File: src/rtl/mem_wb_pipe_pkg.sv
// Shared core types for the MEM->WB stage: writeback source select,
// data word type and the buffered pipeline entry layout.
package mem_wb_pipe_pkg;

    localparam int CORE_XLEN       = 32;
    localparam int CORE_REG_ADDR_W = 5;

    typedef logic [CORE_XLEN-1:0] data_t;

    typedef enum logic [1:0] {
        RESULT_ALU = 2'd0,
        RESULT_MEM = 2'd1,
        RESULT_PC4 = 2'd2
    } result_src_t;

    typedef struct packed {
        result_src_t                result_src;
        logic                       reg_write;
        data_t                      read_data;
        data_t                      alu_result;
        data_t                      pc_plus4;
        logic [CORE_REG_ADDR_W-1:0] rd;
    } mem_wb_entry_t;

endpackage

File: src/rtl/mem_wb_pipe_if.sv
// MEM-side and WB-side handshake bundle of the MEM->WB stage plus the
// forwarding view of the buffer head.
interface mem_wb_pipe_if
    import mem_wb_pipe_pkg::*;
#(
    parameter int XLEN       = 32,
    parameter int REG_ADDR_W = 5
);
    // Both sides use valid/ready: a transfer happens on a rising clk edge
    // where valid and ready are both high; valid must not wait for ready.
    logic                  in_valid;
    logic                  in_ready;
    result_src_t           in_result_src;
    logic                  in_reg_write;
    logic [XLEN-1:0]       in_read_data;
    logic [XLEN-1:0]       in_alu_result;
    logic [XLEN-1:0]       in_pc_plus4;
    logic [REG_ADDR_W-1:0] in_rd;

    logic                  out_valid;
    logic                  out_ready;
    logic                  out_reg_write;
    logic [REG_ADDR_W-1:0] out_rd;
    logic [XLEN-1:0]       out_result;

    logic                  fwd_valid;
    logic [REG_ADDR_W-1:0] fwd_rd;
    logic [XLEN-1:0]       fwd_data;

    modport slave (
        input  in_valid, in_result_src, in_reg_write, in_read_data,
               in_alu_result, in_pc_plus4, in_rd, out_ready,
        output in_ready, out_valid, out_reg_write, out_rd, out_result,
               fwd_valid, fwd_rd, fwd_data
    );

    modport master (
        output in_valid, in_result_src, in_reg_write, in_read_data,
               in_alu_result, in_pc_plus4, in_rd, out_ready,
        input  in_ready, out_valid, out_reg_write, out_rd, out_result,
               fwd_valid, fwd_rd, fwd_data
    );

endinterface

File: src/rtl/mem_wb_fifo.sv
// Generic in-order DEPTH x WIDTH buffer with occupancy count, wrapping
// pointers and a synchronous flush. Storage itself is never reset.
module mem_wb_fifo #(
    parameter int DEPTH = 2,
    parameter int WIDTH = 8
) (
    input  logic             clk,
    input  logic             reset,
    input  logic             flush,
    input  logic             push_i,
    input  logic             pop_i,
    input  logic [WIDTH-1:0] wdata_i,
    output logic [WIDTH-1:0] rdata_o,
    output logic             full_o,
    output logic             empty_o
);
    localparam int CNT_W = $clog2(DEPTH + 1);
    localparam int PTR_W = (DEPTH > 1) ? $clog2(DEPTH) : 1;

    logic [CNT_W-1:0] count_q, count_d;
    logic [PTR_W-1:0] wr_ptr_q, rd_ptr_q;
    logic [WIDTH-1:0] mem_q [DEPTH];

    assign full_o  = (count_q == CNT_W'(DEPTH));
    assign empty_o = (count_q == '0);
    assign rdata_o = mem_q[rd_ptr_q];

    always_comb begin
        count_d = count_q;
        if (flush) begin
            count_d = '0;
        end else if (push_i && !pop_i) begin
            count_d = count_q + CNT_W'(1);
        end else if (!push_i && pop_i) begin
            count_d = count_q - CNT_W'(1);
        end
    end

    always_ff @(posedge clk or negedge reset) begin
        if (!reset) begin
            count_q <= '0;
        end else begin
            count_q <= count_d;
        end
    end

    // Power-of-two depth lets the pointers wrap by plain overflow.
    generate
        if (DEPTH > 1) begin : g_ptr
            always_ff @(posedge clk or negedge reset) begin
                if (!reset) begin
                    wr_ptr_q <= '0;
                    rd_ptr_q <= '0;
                end else if (flush) begin
                    wr_ptr_q <= '0;
                    rd_ptr_q <= '0;
                end else begin
                    if (push_i) wr_ptr_q <= wr_ptr_q + PTR_W'(1);
                    if (pop_i)  rd_ptr_q <= rd_ptr_q + PTR_W'(1);
                end
            end
        end else begin : g_no_ptr
            assign wr_ptr_q = '0;
            assign rd_ptr_q = '0;
        end
    endgenerate

    always_ff @(posedge clk) begin
        if (push_i && !flush) begin
            mem_q[wr_ptr_q] <= wdata_i;
        end
    end

endmodule

File: src/rtl/mem_wb_pipe.sv
// MEM->WB pipeline stage: buffers entries in order, suppresses x0 writes,
// resolves the writeback value at the head and counts back-pressure cycles.
module mem_wb_pipe
    import mem_wb_pipe_pkg::*;
#(
    parameter int DEPTH       = 2,
    parameter int XLEN        = 32,
    parameter int REG_ADDR_W  = 5,
    parameter int STALL_CNT_W = 16
) (
    input  logic                   clk,
    input  logic                   reset,
    input  logic                   flush,
    mem_wb_pipe_if.slave           bus,
    output logic [STALL_CNT_W-1:0] stall_cnt
);
    typedef struct packed {
        result_src_t           result_src;
        logic                  reg_write;
        logic [XLEN-1:0]       read_data;
        logic [XLEN-1:0]       alu_result;
        logic [XLEN-1:0]       pc_plus4;
        logic [REG_ADDR_W-1:0] rd;
    } entry_t;

    localparam int ENTRY_W = $bits(entry_t);

    entry_t                 wr_entry;
    entry_t                 head_entry;
    logic [ENTRY_W-1:0]     head_bits;
    logic                   full, empty, push, pop;
    logic [XLEN-1:0]        head_result;
    logic [STALL_CNT_W-1:0] stall_cnt_q, stall_cnt_d;

    // in_ready depends only on occupancy, never on out_ready.
    assign bus.in_ready  = ~full;
    assign bus.out_valid = ~empty;
    assign push          = bus.in_valid & ~full;
    assign pop           = ~empty & bus.out_ready;

    always_comb begin
        wr_entry            = '0;
        wr_entry.result_src = bus.in_result_src;
        wr_entry.reg_write  = bus.in_reg_write & (bus.in_rd != '0);
        wr_entry.read_data  = bus.in_read_data;
        wr_entry.alu_result = bus.in_alu_result;
        wr_entry.pc_plus4   = bus.in_pc_plus4;
        wr_entry.rd         = bus.in_rd;
    end

    mem_wb_fifo #(
        .DEPTH (DEPTH),
        .WIDTH (ENTRY_W)
    ) u_fifo (
        .clk     (clk),
        .reset   (reset),
        .flush   (flush),
        .push_i  (push),
        .pop_i   (pop),
        .wdata_i (wr_entry),
        .rdata_o (head_bits),
        .full_o  (full),
        .empty_o (empty)
    );

    assign head_entry = entry_t'(head_bits);

    always_comb begin
        head_result = '0;
        case (head_entry.result_src)
            RESULT_ALU: head_result = head_entry.alu_result;
            RESULT_MEM: head_result = head_entry.read_data;
            RESULT_PC4: head_result = head_entry.pc_plus4;
            default:    head_result = '0;
        endcase
    end

    // Gating with the valid flag keeps outputs at zero while empty or in
    // reset, since the storage array itself holds stale data.
    assign bus.out_reg_write = ~empty & head_entry.reg_write;
    assign bus.out_rd        = empty ? '0 : head_entry.rd;
    assign bus.out_result    = empty ? '0 : head_result;

    assign bus.fwd_valid = bus.out_valid & bus.out_reg_write;
    assign bus.fwd_rd    = bus.out_rd;
    assign bus.fwd_data  = bus.out_result;

    always_comb begin
        stall_cnt_d = stall_cnt_q;
        if (bus.in_valid && full && (stall_cnt_q != '1)) begin
            stall_cnt_d = stall_cnt_q + STALL_CNT_W'(1);
        end
    end

    always_ff @(posedge clk or negedge reset) begin
        if (!reset) begin
            stall_cnt_q <= '0;
        end else begin
            stall_cnt_q <= stall_cnt_d;
        end
    end

    assign stall_cnt = stall_cnt_q;

endmodule

File: src/flat_wrapper.sv
// flat-port wrapper written by rule: the top's interface ports become plain ports
module mem_wb_pipe_flat import mem_wb_pipe_pkg::*;
#(
    parameter int DEPTH       = 2,
    parameter int XLEN        = 32,
    parameter int REG_ADDR_W  = 5,
    parameter int STALL_CNT_W = 16
)
  (clk, reset, flush, stall_cnt, bus_in_valid, bus_in_result_src, bus_in_reg_write, bus_in_read_data, bus_in_alu_result, bus_in_pc_plus4, bus_in_rd, bus_out_ready, bus_in_ready, bus_out_valid, bus_out_reg_write, bus_out_rd, bus_out_result, bus_fwd_valid, bus_fwd_rd, bus_fwd_data);
  mem_wb_pipe_if #(.XLEN(XLEN), .REG_ADDR_W(REG_ADDR_W)) bus_i ();
  input  logic clk;
  input  logic reset;
  input  logic flush;
  output logic [STALL_CNT_W-1:0] stall_cnt;
  input wire logic [$bits(bus_i.in_valid)-1:0] bus_in_valid;
  input wire logic [$bits(bus_i.in_result_src)-1:0] bus_in_result_src;
  input wire logic [$bits(bus_i.in_reg_write)-1:0] bus_in_reg_write;
  input wire logic [$bits(bus_i.in_read_data)-1:0] bus_in_read_data;
  input wire logic [$bits(bus_i.in_alu_result)-1:0] bus_in_alu_result;
  input wire logic [$bits(bus_i.in_pc_plus4)-1:0] bus_in_pc_plus4;
  input wire logic [$bits(bus_i.in_rd)-1:0] bus_in_rd;
  input wire logic [$bits(bus_i.out_ready)-1:0] bus_out_ready;
  output wire logic [$bits(bus_i.in_ready)-1:0] bus_in_ready;
  output wire logic [$bits(bus_i.out_valid)-1:0] bus_out_valid;
  output wire logic [$bits(bus_i.out_reg_write)-1:0] bus_out_reg_write;
  output wire logic [$bits(bus_i.out_rd)-1:0] bus_out_rd;
  output wire logic [$bits(bus_i.out_result)-1:0] bus_out_result;
  output wire logic [$bits(bus_i.fwd_valid)-1:0] bus_fwd_valid;
  output wire logic [$bits(bus_i.fwd_rd)-1:0] bus_fwd_rd;
  output wire logic [$bits(bus_i.fwd_data)-1:0] bus_fwd_data;
  assign bus_i.in_valid = bus_in_valid;
  assign bus_i.in_result_src = bus_in_result_src;
  assign bus_i.in_reg_write = bus_in_reg_write;
  assign bus_i.in_read_data = bus_in_read_data;
  assign bus_i.in_alu_result = bus_in_alu_result;
  assign bus_i.in_pc_plus4 = bus_in_pc_plus4;
  assign bus_i.in_rd = bus_in_rd;
  assign bus_i.out_ready = bus_out_ready;
  assign bus_in_ready = bus_i.in_ready;
  assign bus_out_valid = bus_i.out_valid;
  assign bus_out_reg_write = bus_i.out_reg_write;
  assign bus_out_rd = bus_i.out_rd;
  assign bus_out_result = bus_i.out_result;
  assign bus_fwd_valid = bus_i.fwd_valid;
  assign bus_fwd_rd = bus_i.fwd_rd;
  assign bus_fwd_data = bus_i.fwd_data;
  mem_wb_pipe #(.DEPTH(DEPTH), .XLEN(XLEN), .REG_ADDR_W(REG_ADDR_W), .STALL_CNT_W(STALL_CNT_W)) u_core (.clk(clk), .reset(reset), .flush(flush), .bus(bus_i), .stall_cnt(stall_cnt));
endmodule
File: config.mk
export PLATFORM = ihp-sg13g2
export DESIGN_NAME = mem_wb_pipe_flat
export DESIGN_NICKNAME = d
export VERILOG_FILES = /design/src/rtl/mem_wb_pipe_pkg.sv /design/src/rtl/mem_wb_pipe_if.sv /design/src/rtl/mem_wb_fifo.sv /design/src/rtl/mem_wb_pipe.sv /design/src/flat_wrapper.sv
export SDC_FILE = /design/constraint.sdc
export NUM_CORES = 1
export LEC_CHECK = 0
export ABC_AREA = 0
export ABC_CLOCK_PERIOD_IN_PS = 3500
export BUFFER_PORTS_ARGS = -buffer_cell sg13g2_buf_2
export CAP_MARGIN = 5
export CORE_MARGIN = 24
export CORE_UTILIZATION = 40
export CTS_CLUSTER_SIZE = 6
export DETAILED_ROUTE_END_ITERATION = 7
export GPL_TIMING_DRIVEN = 0
export PLACE_DENSITY = 0.67
export SETUP_SLACK_MARGIN = 0.15
export SKIP_LAST_GASP = 1
export SYNTH_ARGS = -nofsm -noshare
export SYNTH_HDL_FRONTEND = slang
export SYNTH_SLANG_ARGS = --single-unit
File: constraint.sdc
create_clock -name clk -period 3.5 [get_ports clk]
set_clock_uncertainty 0.15 [all_clocks]
set_input_delay 0.35 -clock clk [delete_from_list [all_inputs] [get_ports clk]]
set_output_delay 0.35 -clock clk [all_outputs]
set_load 0.01 [all_outputs]
File: ihp-sg13g2_excerpts/config.mk
# From ihp-sg13g2/config.mk (excerpt)
# The design's config.mk overrides what is set with ?=.
export DONT_USE_CELLS += \
sg13g2_lgcp_1 \
sg13g2_sighold \
sg13g2_slgcp_1 \
sg13g2_dfrbp_2
export IO_PLACER_V ?= Metal2
export IO_PLACER_H ?= Metal3
export MIN_ROUTING_LAYER    ?= Metal2
export MAX_ROUTING_LAYER    ?= Metal5
File: ihp-sg13g2_excerpts/tech.lef
# From ihp-sg13g2/lef/sg13g2_tech.lef (excerpt)
LAYER Metal2
  TYPE ROUTING ;
  DIRECTION VERTICAL ;
  PITCH 0.48 ;
  WIDTH 0.20 ;
END Metal2
LAYER Metal3
  TYPE ROUTING ;
  DIRECTION HORIZONTAL ;
  PITCH 0.42 ;
  WIDTH 0.20 ;
END Metal3
LAYER Metal4
  TYPE ROUTING ;
  DIRECTION VERTICAL ;
  PITCH 0.48 ;
  WIDTH 0.20 ;
END Metal4
LAYER Metal5
  TYPE ROUTING ;
  DIRECTION HORIZONTAL ;
  PITCH 0.42 ;
  WIDTH 0.20 ;
END Metal5
# From ihp-sg13g2/lef/sg13g2_stdcell.lef (excerpt)
SITE CoreSite
  CLASS CORE ;
  SIZE 0.48 BY 3.78 ;
END CoreSite
File: ihp-sg13g2_excerpts/setRC.tcl
# From ihp-sg13g2/setRC.tcl (excerpt)
# Resistance in kohm and capacitance in pF, per um of wire. Final timing uses extracted values instead.
set_layer_rc -layer Metal2 -resistance 2.53519E-03 -capacitance 1.69121E-04
set_layer_rc -layer Metal3 -resistance 1.54329E-03 -capacitance 1.82832E-04
set_layer_rc -layer Metal4 -resistance 6.31424E-04 -capacitance 1.66454E-04
set_layer_rc -layer Metal5 -resistance 6.84051E-04 -capacitance 8.57431E-05
set_wire_rc -signal -resistance 2.07259E-03 -capacitance 1.73072E-04
set_wire_rc -clock -resistance 2.48603E-03 -capacitance 1.44812E-04
File: ihp-sg13g2_excerpts/cells.lib
/* Excerpt of the cell library that the flow read, with its values unchanged. It holds, for a
   selection of cell families, the type with the most total area after synthesis (run 1). It also
   covers part of the worst setup path after layout (run 1). Some of that path's arcs have their
   delay table, with only the index points near the path's slews and loads. Where several tables fit
   an arc's edges, the slowest sets its delay; tables that set no delay on this path are left out.
   Other cells, attributes and tables are omitted. */
/* ihp-sg13g2/lib/sg13g2_stdcell_typ_1p20V_25C.lib */
library (sg13g2_stdcell_typ_1p20V_25C) {
  delay_model : table_lookup;
  capacitive_load_unit (1,pf);
  leakage_power_unit : "1pW";
  time_unit : "1ns";
  voltage_unit : "1V";
  nom_temperature : 25;
  nom_voltage : 1.2;
  operating_conditions (sg13g2_stdcell_typ_1p20V_25C) {
    process : 1;
    temperature : 25;
    voltage : 1.2;
  }
  lu_table_template (TIMING_DELAY_7x7ds1) {
    variable_1 : input_net_transition;
    variable_2 : total_output_net_capacitance;
  }
  cell (sg13g2_a21oi_1) {
    area : 9.072;
    cell_leakage_power : 114.477;
    pin (Y) {
      direction : "output";
      function : "!((A1*A2)+B1)";
    }
    pin (A1) {
      direction : "input";
      capacitance : 0.00301392;
    }
    pin (A2) {
      direction : "input";
      capacitance : 0.00304949;
    }
    pin (B1) {
      direction : "input";
      capacitance : 0.00287829;
    }
  }
  cell (sg13g2_a22oi_1) {
    area : 10.8486;
    pin (Y) {
      direction : "output";
      function : "!((A1*A2)+(B1*B2))";
      timing () {
        related_pin : "B2";
        timing_sense : negative_unate;
        timing_type : combinational;
        when : "(A1 * !A2)";
        cell_fall (TIMING_DELAY_7x7ds1) {
          index_1 ("0.174, 0.3294");
          index_2 ("0.001, 0.0234, 0.039");
          values ( \
            "0.0741788, 0.206527, 0.275347", \
            "0.0935818, 0.263053, 0.343488" \
          );
        }
      }
    }
    pin (A1) {
      direction : "input";
      capacitance : 0.00310361;
    }
    pin (A2) {
      direction : "input";
      capacitance : 0.00309569;
    }
    pin (B1) {
      direction : "input";
      capacitance : 0.00303787;
    }
    pin (B2) {
      direction : "input";
      capacitance : 0.00301539;
    }
  }
  cell (sg13g2_buf_1) {
    area : 7.2576;
    pin (X) {
      direction : "output";
      function : "A";
      timing () {
        related_pin : "A";
        timing_sense : positive_unate;
        timing_type : combinational;
        cell_rise (TIMING_DELAY_7x7ds1) {
          index_1 ("0.0186, 0.0966, 0.174, 0.3294");
          index_2 ("0.001, 0.0234, 0.039, 0.0648, 0.108, 0.18");
          values ( \
            "0.0497009, 0.115315, 0.158891, 0.230819, 0.350969, 0.551218", \
            "0.0829743, 0.149228, 0.192875, 0.26469, 0.385024, 0.585176", \
            "0.103788, 0.170779, 0.214343, 0.286279, 0.406452, 0.606907", \
            "0.132908, 0.202704, 0.246186, 0.317797, 0.437829, 0.63809" \
          );
        }
      }
    }
    pin (A) {
      direction : "input";
      capacitance : 0.00226339;
    }
  }
  cell (sg13g2_dfrbpq_1) {
    area : 48.9888;
    cell_leakage_power : 510.516;
    pin (Q) {
      direction : "output";
      function : "IQ";
      timing () {
        related_pin : "CLK";
        timing_sense : non_unate;
        timing_type : rising_edge;
        cell_rise (TIMING_DELAY_7x7ds1) {
          index_1 ("0.0186, 0.0966");
          index_2 ("0.001, 0.0234");
          values ( \
            "0.156312, 0.221556", \
            "0.193883, 0.259702" \
          );
        }
      }
    }
    pin (CLK) {
      direction : "input";
      capacitance : 0.00276968;
    }
    pin (D) {
      direction : "input";
      capacitance : 0.00141962;
    }
    pin (RESET_B) {
      direction : "input";
      capacitance : 0.00508666;
    }
    ff (IQ,IQN) {
      clear : "RESET_B'";
      clocked_on : "CLK";
      next_state : "D";
    }
  }
  cell (sg13g2_mux2_1) {
    area : 18.144;
    cell_leakage_power : 246.339;
    pin (X) {
      direction : "output";
      function : "(!S*A0)+(S*A1)";
    }
    pin (A0) {
      direction : "input";
      capacitance : 0.00278055;
    }
    pin (A1) {
      direction : "input";
      capacitance : 0.00288461;
    }
    pin (S) {
      direction : "input";
      capacitance : 0.00505031;
    }
  }
  cell (sg13g2_nor2b_1) {
    area : 9.072;
    pin (Y) {
      direction : "output";
      function : "!(A+!B_N)";
      timing () {
        related_pin : "B_N";
        timing_sense : positive_unate;
        timing_type : combinational;
        cell_rise (TIMING_DELAY_7x7ds1) {
          index_1 ("0.174, 0.3294, 0.6408");
          index_2 ("0.0234, 0.039");
          values ( \
            "0.258726, 0.348764", \
            "0.290193, 0.380441", \
            "0.335331, 0.425212" \
          );
        }
      }
    }
    pin (A) {
      direction : "input";
      capacitance : 0.00292348;
    }
    pin (B_N) {
      direction : "input";
      capacitance : 0.00226593;
    }
  }
}
### Cells and area after synthesis (run 1), for the excerpt's cell types

Cells by type
* dfrbpq_1: count 228, total area 11169.4 sq um
* mux2_1: count 272, total area 4935.2 sq um
* a21oi_1: count 55, total area 499.0 sq um
* a22oi_1: count 45, total area 488.2 sq um
* buf_1: count 52, total area 377.4 sq um
* nor2b_1: count 7, total area 63.5 sq um
* types not in the excerpt (27): count 176, total area 2082.9 sq um
* total: count 835, total area 19615.6 sq um

### Cell delays on the worst setup path of the routed design (run 1)

With extracted wires. A load is pins plus wire; the timer also models wire resistance, so a delay can differ from the table's value at that load.

* kind: register -> output
* launch clock arrival: 0.3016 ns

Arcs
* dfrbpq_1: pins CLK->Q, transitions rise->rise, wire delay to the input 0.0000 ns, input transition 0.0242 ns, fanout 1, output load 0.0058 pF, cell delay 0.1731 ns, output arrival 0.4747 ns
* buf_2: pins A->X, transitions rise->rise, wire delay to the input 0.0001 ns, input transition 0.0345 ns, fanout 3, output load 0.0195 pF, cell delay 0.0919 ns, output arrival 0.5666 ns
* buf_1: pins A->X, transitions rise->rise, wire delay to the input 0.0003 ns, input transition 0.0499 ns, fanout 8, output load 0.0426 pF, cell delay 0.1820 ns, output arrival 0.7490 ns
* nor2b_1: pins B_N->Y, transitions rise->rise, wire delay to the input 0.0007 ns, input transition 0.1786 ns, fanout 5, output load 0.0352 pF, cell delay 0.3272 ns, output arrival 1.0769 ns
* buf_2: pins A->X, transitions rise->rise, wire delay to the input 0.0006 ns, input transition 0.2991 ns, fanout 3, output load 0.0301 pF, cell delay 0.1938 ns, output arrival 1.2712 ns
* buf_1: pins A->X, transitions rise->rise, wire delay to the input 0.0002 ns, input transition 0.0772 ns, fanout 8, output load 0.0666 pF, cell delay 0.2598 ns, output arrival 1.5312 ns
* a22oi_1: pins B2->Y, transitions rise->fall, wire delay to the input 0.0006 ns, input transition 0.2748 ns, fanout 1, output load 0.0050 pF, cell delay 0.1150 ns, output arrival 1.6468 ns
* a21oi_1: pins A1->Y, transitions fall->rise, wire delay to the input 0.0000 ns, input transition 0.1018 ns, fanout 2, output load 0.0240 pF, cell delay 0.2163 ns, output arrival 1.8632 ns
* buf_1: pins A->X, transitions rise->rise, wire delay to the input 0.0008 ns, input transition 0.2254 ns, fanout 1, output load 0.0039 pF, cell delay 0.1222 ns, output arrival 1.9861 ns
* buf_2: pins A->X, transitions rise->rise, wire delay to the input 0.0000 ns, input transition 0.0337 ns, fanout 1, output load 0.0149 pF, cell delay 0.0846 ns, output arrival 2.0707 ns

* arrival time: 2.0710 ns
* required time: 3.0000 ns
* setup slack: 0.9290 ns

==> flow_summary_export.csv, run 1 <==
group,metric,value,unit
route,dr_wl_metal4,969,um
route,wl_metal2,24.3,mm
pwr,power_density,348,nW/um^2
sta,fin_crit,2.57,ns
cells_and_area,diodes,0,
place,gp_congestion,0.559,
route,dr.pass1.iters,4,
pwr,power.total,8.83,mW
floorplan,die_w,269,um
critical_path,path_delay_family,"buffers and inverters",
synthesis,ys_types,33,
global_route,antenna_found_initial,0,
sta,fin_crit_sh,73.5,%
synthesis,ys_seq_area_share,56.9,%
cts,tritoncts.num_buffers,47,
cts,cts_resized,0,
sta,timing.fmax,0.389,GHz
cts,clk_pin_slew_worst_paths,0.02,ns
place,port-buffer-count,201,
critical_path,worstPathRequired,3.00,ns
cts,postCtsSetupRepairBufs,0,
critical_path,max_stage_delay,0.33,ns
sta,setup-violations-final,0,
cts,cts-root-buf,"buf_8",
cts,clk_path_buf_depth,3,
sta,fin_ws,0.929,ns
sta,drv_fanout,0,
route,post_drt_via_cell_ratio,5.60,
floorplan,num_tap_cells,0,
critical_path,cp-start-kind,"flop",
sta,tightest_slew,0.421,ns
floorplan,die_area,72600,um^2
global_route,overflow,0,
place,place_ws,1.25,ns
synthesis,syn_area,19600,um^2
route,drtAntennaViolNets,0,
cells_and_area,area_growth,29.3,%
floorplan,die_h,269,um
sta,hold_viol_final,0,
global_route,grt_pass1_wl,66.8,mm
pwr,p_leak,1590,nW
synthesis,ys_ff_latch,228,
sta,fin_hold_ws,0.0651,ns
global_route,grt_usage,8.42,%
cells_and_area,layout-drive-gt1-share,22.6,%
synthesis,synth_top_area_share,56.9,%
critical_path,worst_r2r_endpoint,"u_core.u_fifo.mem_q[0][35]",
critical_path,crit_type,"reg -> out",
route,via_count,7540,
cells_and_area,fin_nets,1455,
cts,htree_levels,3,
floorplan,initial_utilization,41.1,%
critical_path,timing.rr.start,"u_core.u_fifo.count_q[1]",
route,drc,0,
synthesis,synth_area_leader_cell,"dfrbpq_1",
pwr,irDropWorstVdd,3750,uV
cts,cts_tree,"built",
place,dp_hpwl,38.0,mm
global_route,grt_max_degree,9,
critical_path,crit_arrival,2.07,ns
sta,fin_tns_setup,0,ns
sta,drv_slew,0,
worst_hold_path,hold_path_class,"in -> reg",
cts,cts_hold_buf,0,
route,drt_iter0_markers,377,
route,wl_per_cell,35.1,um
critical_path,reg2reg_slack,1.42,ns
sta,slew_headroom,83.2,%
floorplan,ios,203,
synthesis,syn_inst,835,
run,maxCapViolCount,0,
worst_hold_path,min_from,"flush",
cells_and_area,fin_util,53.2,%
global_route,grt_pass1_vias,8087,
cells_and_area,n_fill_cell,2520,
critical_path,crit_buf_inv,6,
worst_hold_path,hold_end,"u_core.u_fifo.count_q[0]",
sta,rsz0062_at_grt,"false",
cts,clock_latency,0.30,ns
critical_path,ff2ff_path_depth,11,
route,wl_metal3,21.9,mm
route,drt-total-wl,47.2,mm
cts,cts.sinks,228,
critical_path,cp-end-kind,"primary output",
worst_hold_path,whs_path_depth,2,
synthesis,synthFlopType,"dfrbpq_1",
critical_path,crit_chain,"buf_2 > buf_1 > nor2b_1 > buf_2 > buf_1 > a22oi_1 > a21oi_1 > buf_1 > buf_2",
synthesis,yosysWarnings,1,
critical_path,slowest_stage,"nor2b_1",
critical_path,path_max_fanout,8,
floorplan,rows,57,
synthesis,yosys-top-cells-area,"dfrbpq_1, mux2_1, a21oi_1",
status,status,"finished, final reports clean",
synthesis,postSynthAreaPerCell,23.5,um^2
floorplan,core-area,47700,um^2
[cells by family (layout without fill, tap and decap cells)]
family | count (synthesis) | in the layout | synth area share (%)
AOI/OAI and AO/OA | 124 | 124 | 6.67
DFF | 228 | 228 | 56.9
xor gates and xnor gates | 5 | 5 | 0.370
muxes | 272 | 272 | 25.2
buffers and inverters | 108 | 412 | 6.10
and+or+nand+nor | 97 | 97 | 4.73
other | 1 | 208 | 0.0370
[registers in the layout (all words and copies together) (netlist names)]
| name | count |
|---|---|
| u_core.u_fifo.mem_q | 208 |
| u_core.u_fifo.wr_ptr_q | 1 |
| u_core.u_fifo.rd_ptr_q | 1 |
| u_core.u_fifo.count_q | 2 |
| u_core.stall_cnt | 16 |
[layout make-up]
cell class	instances	area, um^2	share of cell area [%]
tie	208	1510	5.95
multi-input combinational	498	7240	28.6
timing repair buffer	255	2220	8.74
inverter	10	56.2	0.222
buffer	98	1140	4.49
sequential	228	11200	44.0
clock buffer	49	2030	7.99
[stage by stage]
step | area [um^2] | instances
6_report | 25400 | 1346
3_3_place_gp | 22900 | 1243
4_1_cts | 25400 | 1346
3_5_place_dp | 23300 | 1297
5_1_grt | 25400 | 1346
2_1_floorplan | 21100 | 1042
[synth_stat cells, types with 4 or more instances]
cell type,count
and2_1,25
nand4_1,5
a22oi_1,45
dfrbpq_1,228
nand2b_1,12
buf_1,52
nand3_1,5
inv_1,9
o21ai_1,5
nand2_1,13
nor2_1,10
mux2_1,272
and3_1,4
a21oi_1,55
buf_8,17
nor2b_1,7
a221oi_1,19
buf_2,11
buf_4,18
[cells in the final DEF, fill, tap and decap left out, drive strengths merged]
master and instances:
a21oi 55, a221oi 19, a22oi 45, and2 25, and3 4, and4 1, buf 402, dfrbpq 228
inv 10, mux2 272, nand2 15, nand2b 12, nand3 5, nand3b 3, nand4 5, nor2 10
nor2b 8, nor3 5, nor4 2, o21ai 5, or2 1, or4 1, tiehi 208, xnor2 3
xor2 2
[worst max path at each step]
| stage | to | cells after the start | slack [ns] | from |
|---|---|---|---|---|
| after floorplan | bus_out_result[11] | 9 | 1.96 | u_core.u_fifo.mem_q[1][102] |
| after global placement | bus_out_result[3] | 7 | 1.54 | u_core.u_fifo.rd_ptr_q |
| after detailed placement | bus_out_result[3] | 12 | 1.25 | u_core.u_fifo.mem_q[1][102] |
| after CTS | bus_out_result[3] | 12 | 0.91 | u_core.u_fifo.mem_q[1][102] |
| after global routing | bus_out_result[4] | 9 | 0.76 | u_core.u_fifo.rd_ptr_q |
| final | bus_out_result[4] | 9 | 0.93 | u_core.u_fifo.rd_ptr_q |
[power breakdown]
group / switching [mW] / internal [mW]
sequential: 0.237 / 4.40
combinational: 0.659 / 0.836
clock: 0.860 / 1.84
[layer usage]
metal | GRT usage, % | part of all wire, %
Metal5 | 0 | 0
Metal3 | 14.0 | 46
Metal4 | 0 | 2.1
Metal2 | 20.2 | 52
Power figures use the tool's default switching activity.
==> inputs of run 2 (changes only) <==
--- a/config.mk
+++ b/config.mk
@@ -6,7 +6,7 @@
 export NUM_CORES = 1
 export LEC_CHECK = 0
 export ABC_AREA = 0
-export ABC_CLOCK_PERIOD_IN_PS = 3500
+export ABC_CLOCK_PERIOD_IN_PS = 2220
 export BUFFER_PORTS_ARGS = -buffer_cell sg13g2_buf_2
 export CAP_MARGIN = 5
 export CORE_MARGIN = 24
@@ -14,7 +14,7 @@
 export CTS_CLUSTER_SIZE = 6
 export DETAILED_ROUTE_END_ITERATION = 7
 export GPL_TIMING_DRIVEN = 0
-export PLACE_DENSITY = 0.67
+export PLACE_DENSITY = 0.7
 export SETUP_SLACK_MARGIN = 0.15
 export SKIP_LAST_GASP = 1
 export SYNTH_ARGS = -nofsm -noshare
==> constraint.sdc (replaced) <==
create_clock -name clk -period 2.22 [get_ports clk]
set_clock_uncertainty 0.15 [all_clocks]
set_input_delay 0.222 -clock clk [delete_from_list [all_inputs] [get_ports clk]]
set_output_delay 0.222 -clock clk [all_outputs]
set_load 0.01 [all_outputs]
==> run 2 against run 1 <==
Sequential share of layout area down 3.3 points. Final area up 8.0%. Combinational power up 73%. Critical path depth unchanged. Via count up 5.3%. Count of clock-buffer cells in the layout unchanged. Clock power up 56%. Highest routed layer is now Metal5.
==> flow_summary_export.csv, run 2 (synthesis results as in run 1) <==
group,metric,value,unit
critical_path,reg2reg_slack,0.35,ns
route,dr.pass1.iters,4,
cells_and_area,fin_nets,1566,
floorplan,core-area,47700,um^2
cells_and_area,largest_register_ff_count,208,
place,port-buffer-count,201,
cells_and_area,final_common_cell,"mux2_1",
route,wl_metal3,21.4,mm
pwr,p_seq_share,51.8,%
floorplan,ios,203,
global_route,grt_max_degree,9,
sta,timing.fmax,0.503,GHz
sta,drv_slew,0,
sta,fin_tns_setup,0,ns
critical_path,path_max_fanout,8,
global_route,antenna_found_initial,0,
cts,clk_path_buf_depth,3,
critical_path,ff2ff_path_depth,11,
critical_path,timing.rr.start,"u_core.u_fifo.count_q[1]",
floorplan,die_h,269,um
floorplan,num_tap_cells,0,
global_route,grt_usage,8.58,%
cells_and_area,n_fill_cell,2375,
pwr,p_leak,1510,nW
route,via_count,7941,
sta,setup-violations-final,0,
critical_path,worstPathRequired,1.85,ns
route,dr_wl_metal4,709,um
cells_and_area,area_growth,39.7,%
global_route,grt_pass1_vias,8664,
cts,cts-root-buf,"buf_8",
critical_path,worst_r2r_endpoint,"u_core.u_fifo.mem_q[0][61]",
sta,tightest_slew,0.382,ns
status,status,"finished, final reports clean",
cells_and_area,diodes,0,
run,maxCapViolCount,0,
pwr,clkPwrFrac,29.9,%
worst_hold_path,whs_path_depth,3,
route,drc,0,
pwr,combPwrFrac,18.3,%
pwr,irDropWorstVdd,6210,uV
sta,hold_viol_final,0,
cts,tritoncts.num_buffers,47,
sta,slew_headroom,84.8,%
cts,clk_pin_slew_worst_paths,0.02,ns
critical_path,cp-end-kind,"primary output",
pwr,power_density,515,nW/um^2
cts,cts.sinks,228,
cells_and_area,layout_common_cells,"mux2_1, buf_2, dfrbpq_1",
sta,rsz0062_at_grt,"true",
worst_hold_path,hold_path_class,"in -> reg",
cells_and_area,layout-drive-gt1-share,24.0,%
floorplan,initial_utilization,41.1,%
critical_path,crit_type,"reg -> out",
pwr,p_sw,2.79,mW
place,dp_hpwl,38.2,mm
floorplan,die_area,72600,um^2
route,drtAntennaViolNets,0,
sta,fin_crit,1.99,ns
place,gp_congestion,0.568,
floorplan,rows,57,
route,wl_metal2,26.1,mm
worst_hold_path,hold_end,"u_core.u_fifo.count_q[1]",
global_route,grt_pass1_wl,69.4,mm
pwr,switching_share,19.7,%
cts,cts_tree,"built",
floorplan,die_w,269,um
pwr,power.total,14.1,mW
cts,htree_levels,3,
route,wl_per_cell,33.1,um
global_route,overflow,0,
critical_path,cp-start-kind,"flop",
route,post_drt_via_cell_ratio,5.45,
route,drt-total-wl,48.2,mm
cells_and_area,regMostFlops,"u_core.u_fifo.mem_q",
critical_path,crit_arrival,1.62,ns
cts,clock_latency,0.31,ns
worst_hold_path,min_from,"bus_out_ready",
pwr,internal_power,11.3,mW
sta,drv_fanout,0,
route,drt_iter0_markers,422,
sta,fin_crit_sh,89.6,%
[run 2: changes by cell type in the layout (fill, tap and decap cells not counted), sizes merged]
cell	previous run	this run
buf	402	406
dlygate4sd3	0	107
[run 2: critical path, cell delays in order (launching register included)]
cell and delay (ns):
dfrbpq_1 0.17, buf_4 0.13, buf_2 0.15, buf_4 0.18, mux2_1 0.18, a221oi_1 0.16, a21oi_2 0.08, and2_1 0.11
buf_1 0.07, buf_2 0.08
[run 2: metrics by stage]
stage	area (um^2)	util, %	hold slack [ns]	setup slack, ns	cells
2_1_floorplan	21100	-	0.113	0.808	1042
3_3_place_gp	22900	48.1	0.124	0.411	1243
3_5_place_dp	23300	48.9	0.145	0.127	1297
4_1_cts	27300	57.2	0.00102	0.152	1457
5_1_grt	27400	57.5	0.0111	0.138	1457
6_report	27400	57.5	0.0219	0.230	1457
[run 2: timing repair]
item | in CTS | in global routing
setup buffers | 4 | 0
hold buffers | 107 | 0
pin swaps | 5 | 1
setup endpoints to repair | 51 | 110
resized for setup | 33 | 31
endpoints found under the hold margin | 213 | 0
[run 2: layer usage]
metal   part of all wire, %  GRT usage (%)
Metal5                0.050              0
Metal3                   44           13.9
Metal4                  1.5         0.0355
Metal2                   54           21.1
[run 2: worst max path at each step]
stage	start	endpoint	depth (start not counted)
CTS	u_core.u_fifo.count_q[1]	u_core.u_fifo.mem_q[0][54]	11
global placement	u_core.u_fifo.rd_ptr_q	bus_out_result[3]	7
finish	u_core.u_fifo.mem_q[0][103]	bus_out_result[25]	9
global route	u_core.u_fifo.mem_q[0][103]	bus_out_result[25]	9
detailed placement	u_core.u_fifo.mem_q[1][102]	bus_out_result[11]	12
floorplan	u_core.u_fifo.mem_q[1][102]	bus_out_result[11]	9
[run 2: cell type report]
cell class / count / area, um^2 / share of cell area [%]
clock buffers: 49 / 2030 / 7.40
multi-input cells: 498 / 7330 / 26.7
repair buffers: 366 / 4150 / 15.1
tie cells: 208 / 1510 / 5.51
inverters: 10 / 56.2 / 0.205
flip-flops and latches: 228 / 11200 / 40.8
plain buffers: 98 / 1160 / 4.25
[run 2: power by group through the flow]
stage | Combinational (mW) | Sequential [mW] | Clock [mW]
floorplan | 1.62 | 7.20 | 0
global placement | 2.20 | 7.32 | 0
detailed placement | 2.33 | 7.36 | 0
CTS | 2.53 | 7.32 | 4.25
global route | 2.79 | 7.39 | 4.40
finish | 2.58 | 7.31 | 4.22
==> inputs of run 3 (changes only) <==
--- a/config.mk
+++ b/config.mk
@@ -14,6 +14,7 @@
 export CTS_CLUSTER_SIZE = 6
 export DETAILED_ROUTE_END_ITERATION = 7
 export GPL_TIMING_DRIVEN = 0
+export HOLD_SLACK_MARGIN = 0.06
 export PLACE_DENSITY = 0.7
 export SETUP_SLACK_MARGIN = 0.15
 export SKIP_LAST_GASP = 1
==> run 3 against run 2 <==
Maximum frequency about the same. Wire length increased by 0.18%. Non-clock buffer count increased by 2. Critical path depth unchanged. Power about the same. Via count increased by 0.24%. Combinational power about the same. Final area increased by 0.16%. Count of clock-buffer cells in the layout unchanged. Sequential power about the same. Clock power about the same. Critical path type unchanged.
==> flow_summary_export.csv, run 3 (synthesis results as in run 1) <==
group,metric,value,unit
status,status,"finished, final reports clean",
route,post_drt_via_cell_ratio,5.46,
sta,setup-violations-final,0,
global_route,grt_max_degree,9,
worst_hold_path,hold_path_class,"reg -> reg",
floorplan,num_tap_cells,0,
cts,cts_tree,"built",
cells_and_area,fin_nets,1568,
sta,slew_headroom,84.6,%
sta,tightest_slew,0.387,ns
floorplan,die_area,72600,um^2
floorplan,initial_utilization,41.1,%
floorplan,ios,203,
critical_path,cp-end-kind,"primary output",
place,dp_hpwl,38.2,mm
global_route,overflow,0,
cts,clk_pin_slew_worst_paths,0.02,ns
place,gp_congestion,0.568,
critical_path,cp-start-kind,"flop",
cells_and_area,final_common_cell,"mux2_1",
sta,fin_crit_sh,89.6,%
route,wl_per_cell,33.1,um
route,drt-total-wl,48.3,mm
cells_and_area,regMostFlops,"u_core.u_fifo.mem_q",
worst_hold_path,whs_path_depth,2,
pwr,clkPwrFrac,29.9,%
cts,clk_path_buf_depth,3,
global_route,grt_usage,8.60,%
cts,clock_latency,0.31,ns
route,drtAntennaViolNets,0,
global_route,antenna_found_initial,0,
pwr,irDropWorstVdd,6230,uV
critical_path,path_max_fanout,8,
sta,timing.fmax,0.503,GHz
pwr,internal_power,11.3,mW
pwr,combPwrFrac,18.3,%
global_route,grt_pass1_vias,8685,
run,maxCapViolCount,0,
floorplan,rows,57,
route,drc,0,
floorplan,core-area,47700,um^2
critical_path,crit_type,"reg -> out",
pwr,p_seq_share,51.8,%
place,port-buffer-count,201,
cts,cts.sinks,228,
critical_path,ff2ff_path_depth,11,
cells_and_area,n_fill_cell,2367,
floorplan,die_w,269,um
sta,rsz0062_at_grt,"true",
sta,drv_slew,0,
cells_and_area,layout_common_cells,"mux2_1, dfrbpq_1, buf_2",
route,via_count,7960,
floorplan,die_h,269,um
cells_and_area,layout-drive-gt1-share,24.0,%
pwr,power.total,14.1,mW
sta,fin_crit,1.99,ns
cells_and_area,multi_input_comb_area,7340,um^2
cells_and_area,register_area,11200,um^2
cts,tritoncts.num_buffers,47,
cells_and_area,area_growth,39.9,%
global_route,grt_pass1_wl,69.5,mm
pwr,p_sw,2.79,mW
route,dr.pass1.iters,4,
sta,fin_tns_setup,0,ns
sta,drv_fanout,0,
route,drt_iter0_markers,431,
pwr,switching_share,19.7,%
cts,cts-root-buf,"buf_8",
cells_and_area,diodes,0,
pwr,power_density,514,nW/um^2
sta,hold_viol_final,0,
critical_path,worstPathRequired,1.85,ns
critical_path,crit_arrival,1.62,ns
cells_and_area,largest_register_ff_count,208,
pwr,p_leak,1510,nW
cts,htree_levels,3,
-- run 3: layer usage --
layer / routed length [um] / track usage, % / up-vias
Metal1: - / - / 4224
Metal4: 1120 / 0.0355 / 0
Metal3: 21500 / 13.9 / 116
Metal2: 25700 / 21.2 / 3620
Metal5: 0 / 0 / -
-- run 3: cell type report --
type | count | share of cell area, %
Buffer | 98 | 4.24
Clock buffer | 49 | 7.38
Inverter | 10 | 0.205
Multi-Input combinational cell | 498 | 26.7
Sequential cell | 228 | 40.7
Tie cell | 208 | 5.50
Timing Repair Buffer | 368 | 15.2
-- run 3: timing repair --
item,in CTS,in global routing
hold buffers,109,0
resized for setup,33,33
pin swaps,5,1
endpoints found under the hold margin,213,0
setup endpoints to repair,51,110
gates cloned,0,0
setup buffers,4,0
-- run 3: final timing paths --
kind	to	slack (ns)	start
setup / recovery	bus_out_result[25]	0.23	u_core.u_fifo.mem_q[0][103]
hold / removal	u_core.u_fifo.mem_q[1][101]	0.15	u_core.u_fifo.mem_q[1][101]
setup reg to reg	u_core.u_fifo.mem_q[0][61]	0.36	u_core.u_fifo.count_q[1]
hold reg to reg	u_core.u_fifo.mem_q[1][101]	0.15	u_core.u_fifo.mem_q[1][101]
max in group asynchronous	u_core.stall_cnt[4]	0.99	reset
min in group asynchronous	u_core.u_fifo.rd_ptr_q	0.35	reset
-- run 3: critical path, cell delays in order (launching register included) --
cell and delay, ns:
dfrbpq_1 0.17, buf_4 0.13, buf_2 0.15, buf_4 0.17
mux2_1 0.18, a221oi_1 0.16, a21oi_2 0.08, and2_1 0.11
buf_1 0.07, buf_2 0.08
-- run 3: power by group through the flow --
stage | Combinational (mW) | Sequential, mW | Clock (mW)
finish | 2.58 | 7.31 | 4.22
global placement | 2.20 | 7.32 | 0
CTS | 2.53 | 7.32 | 4.25
floorplan | 1.62 | 7.20 | 0
global route | 2.80 | 7.39 | 4.40
detailed placement | 2.33 | 7.36 | 0
-- run 3: through the flow --
stage          worst slack, ns  cells  cell area (um^2)  hold slack, ns  utilization (%)
6_report                 0.231   1459             27400           0.147             57.6
5_1_grt                  0.138   1459             27400           0.174             57.6
4_1_cts                  0.152   1459             27300           0.152             57.2
3_5_place_dp             0.127   1297             23300           0.145             48.9
3_3_place_gp             0.411   1243             22900           0.124             48.1
2_1_floorplan            0.808   1042             21100           0.113                -
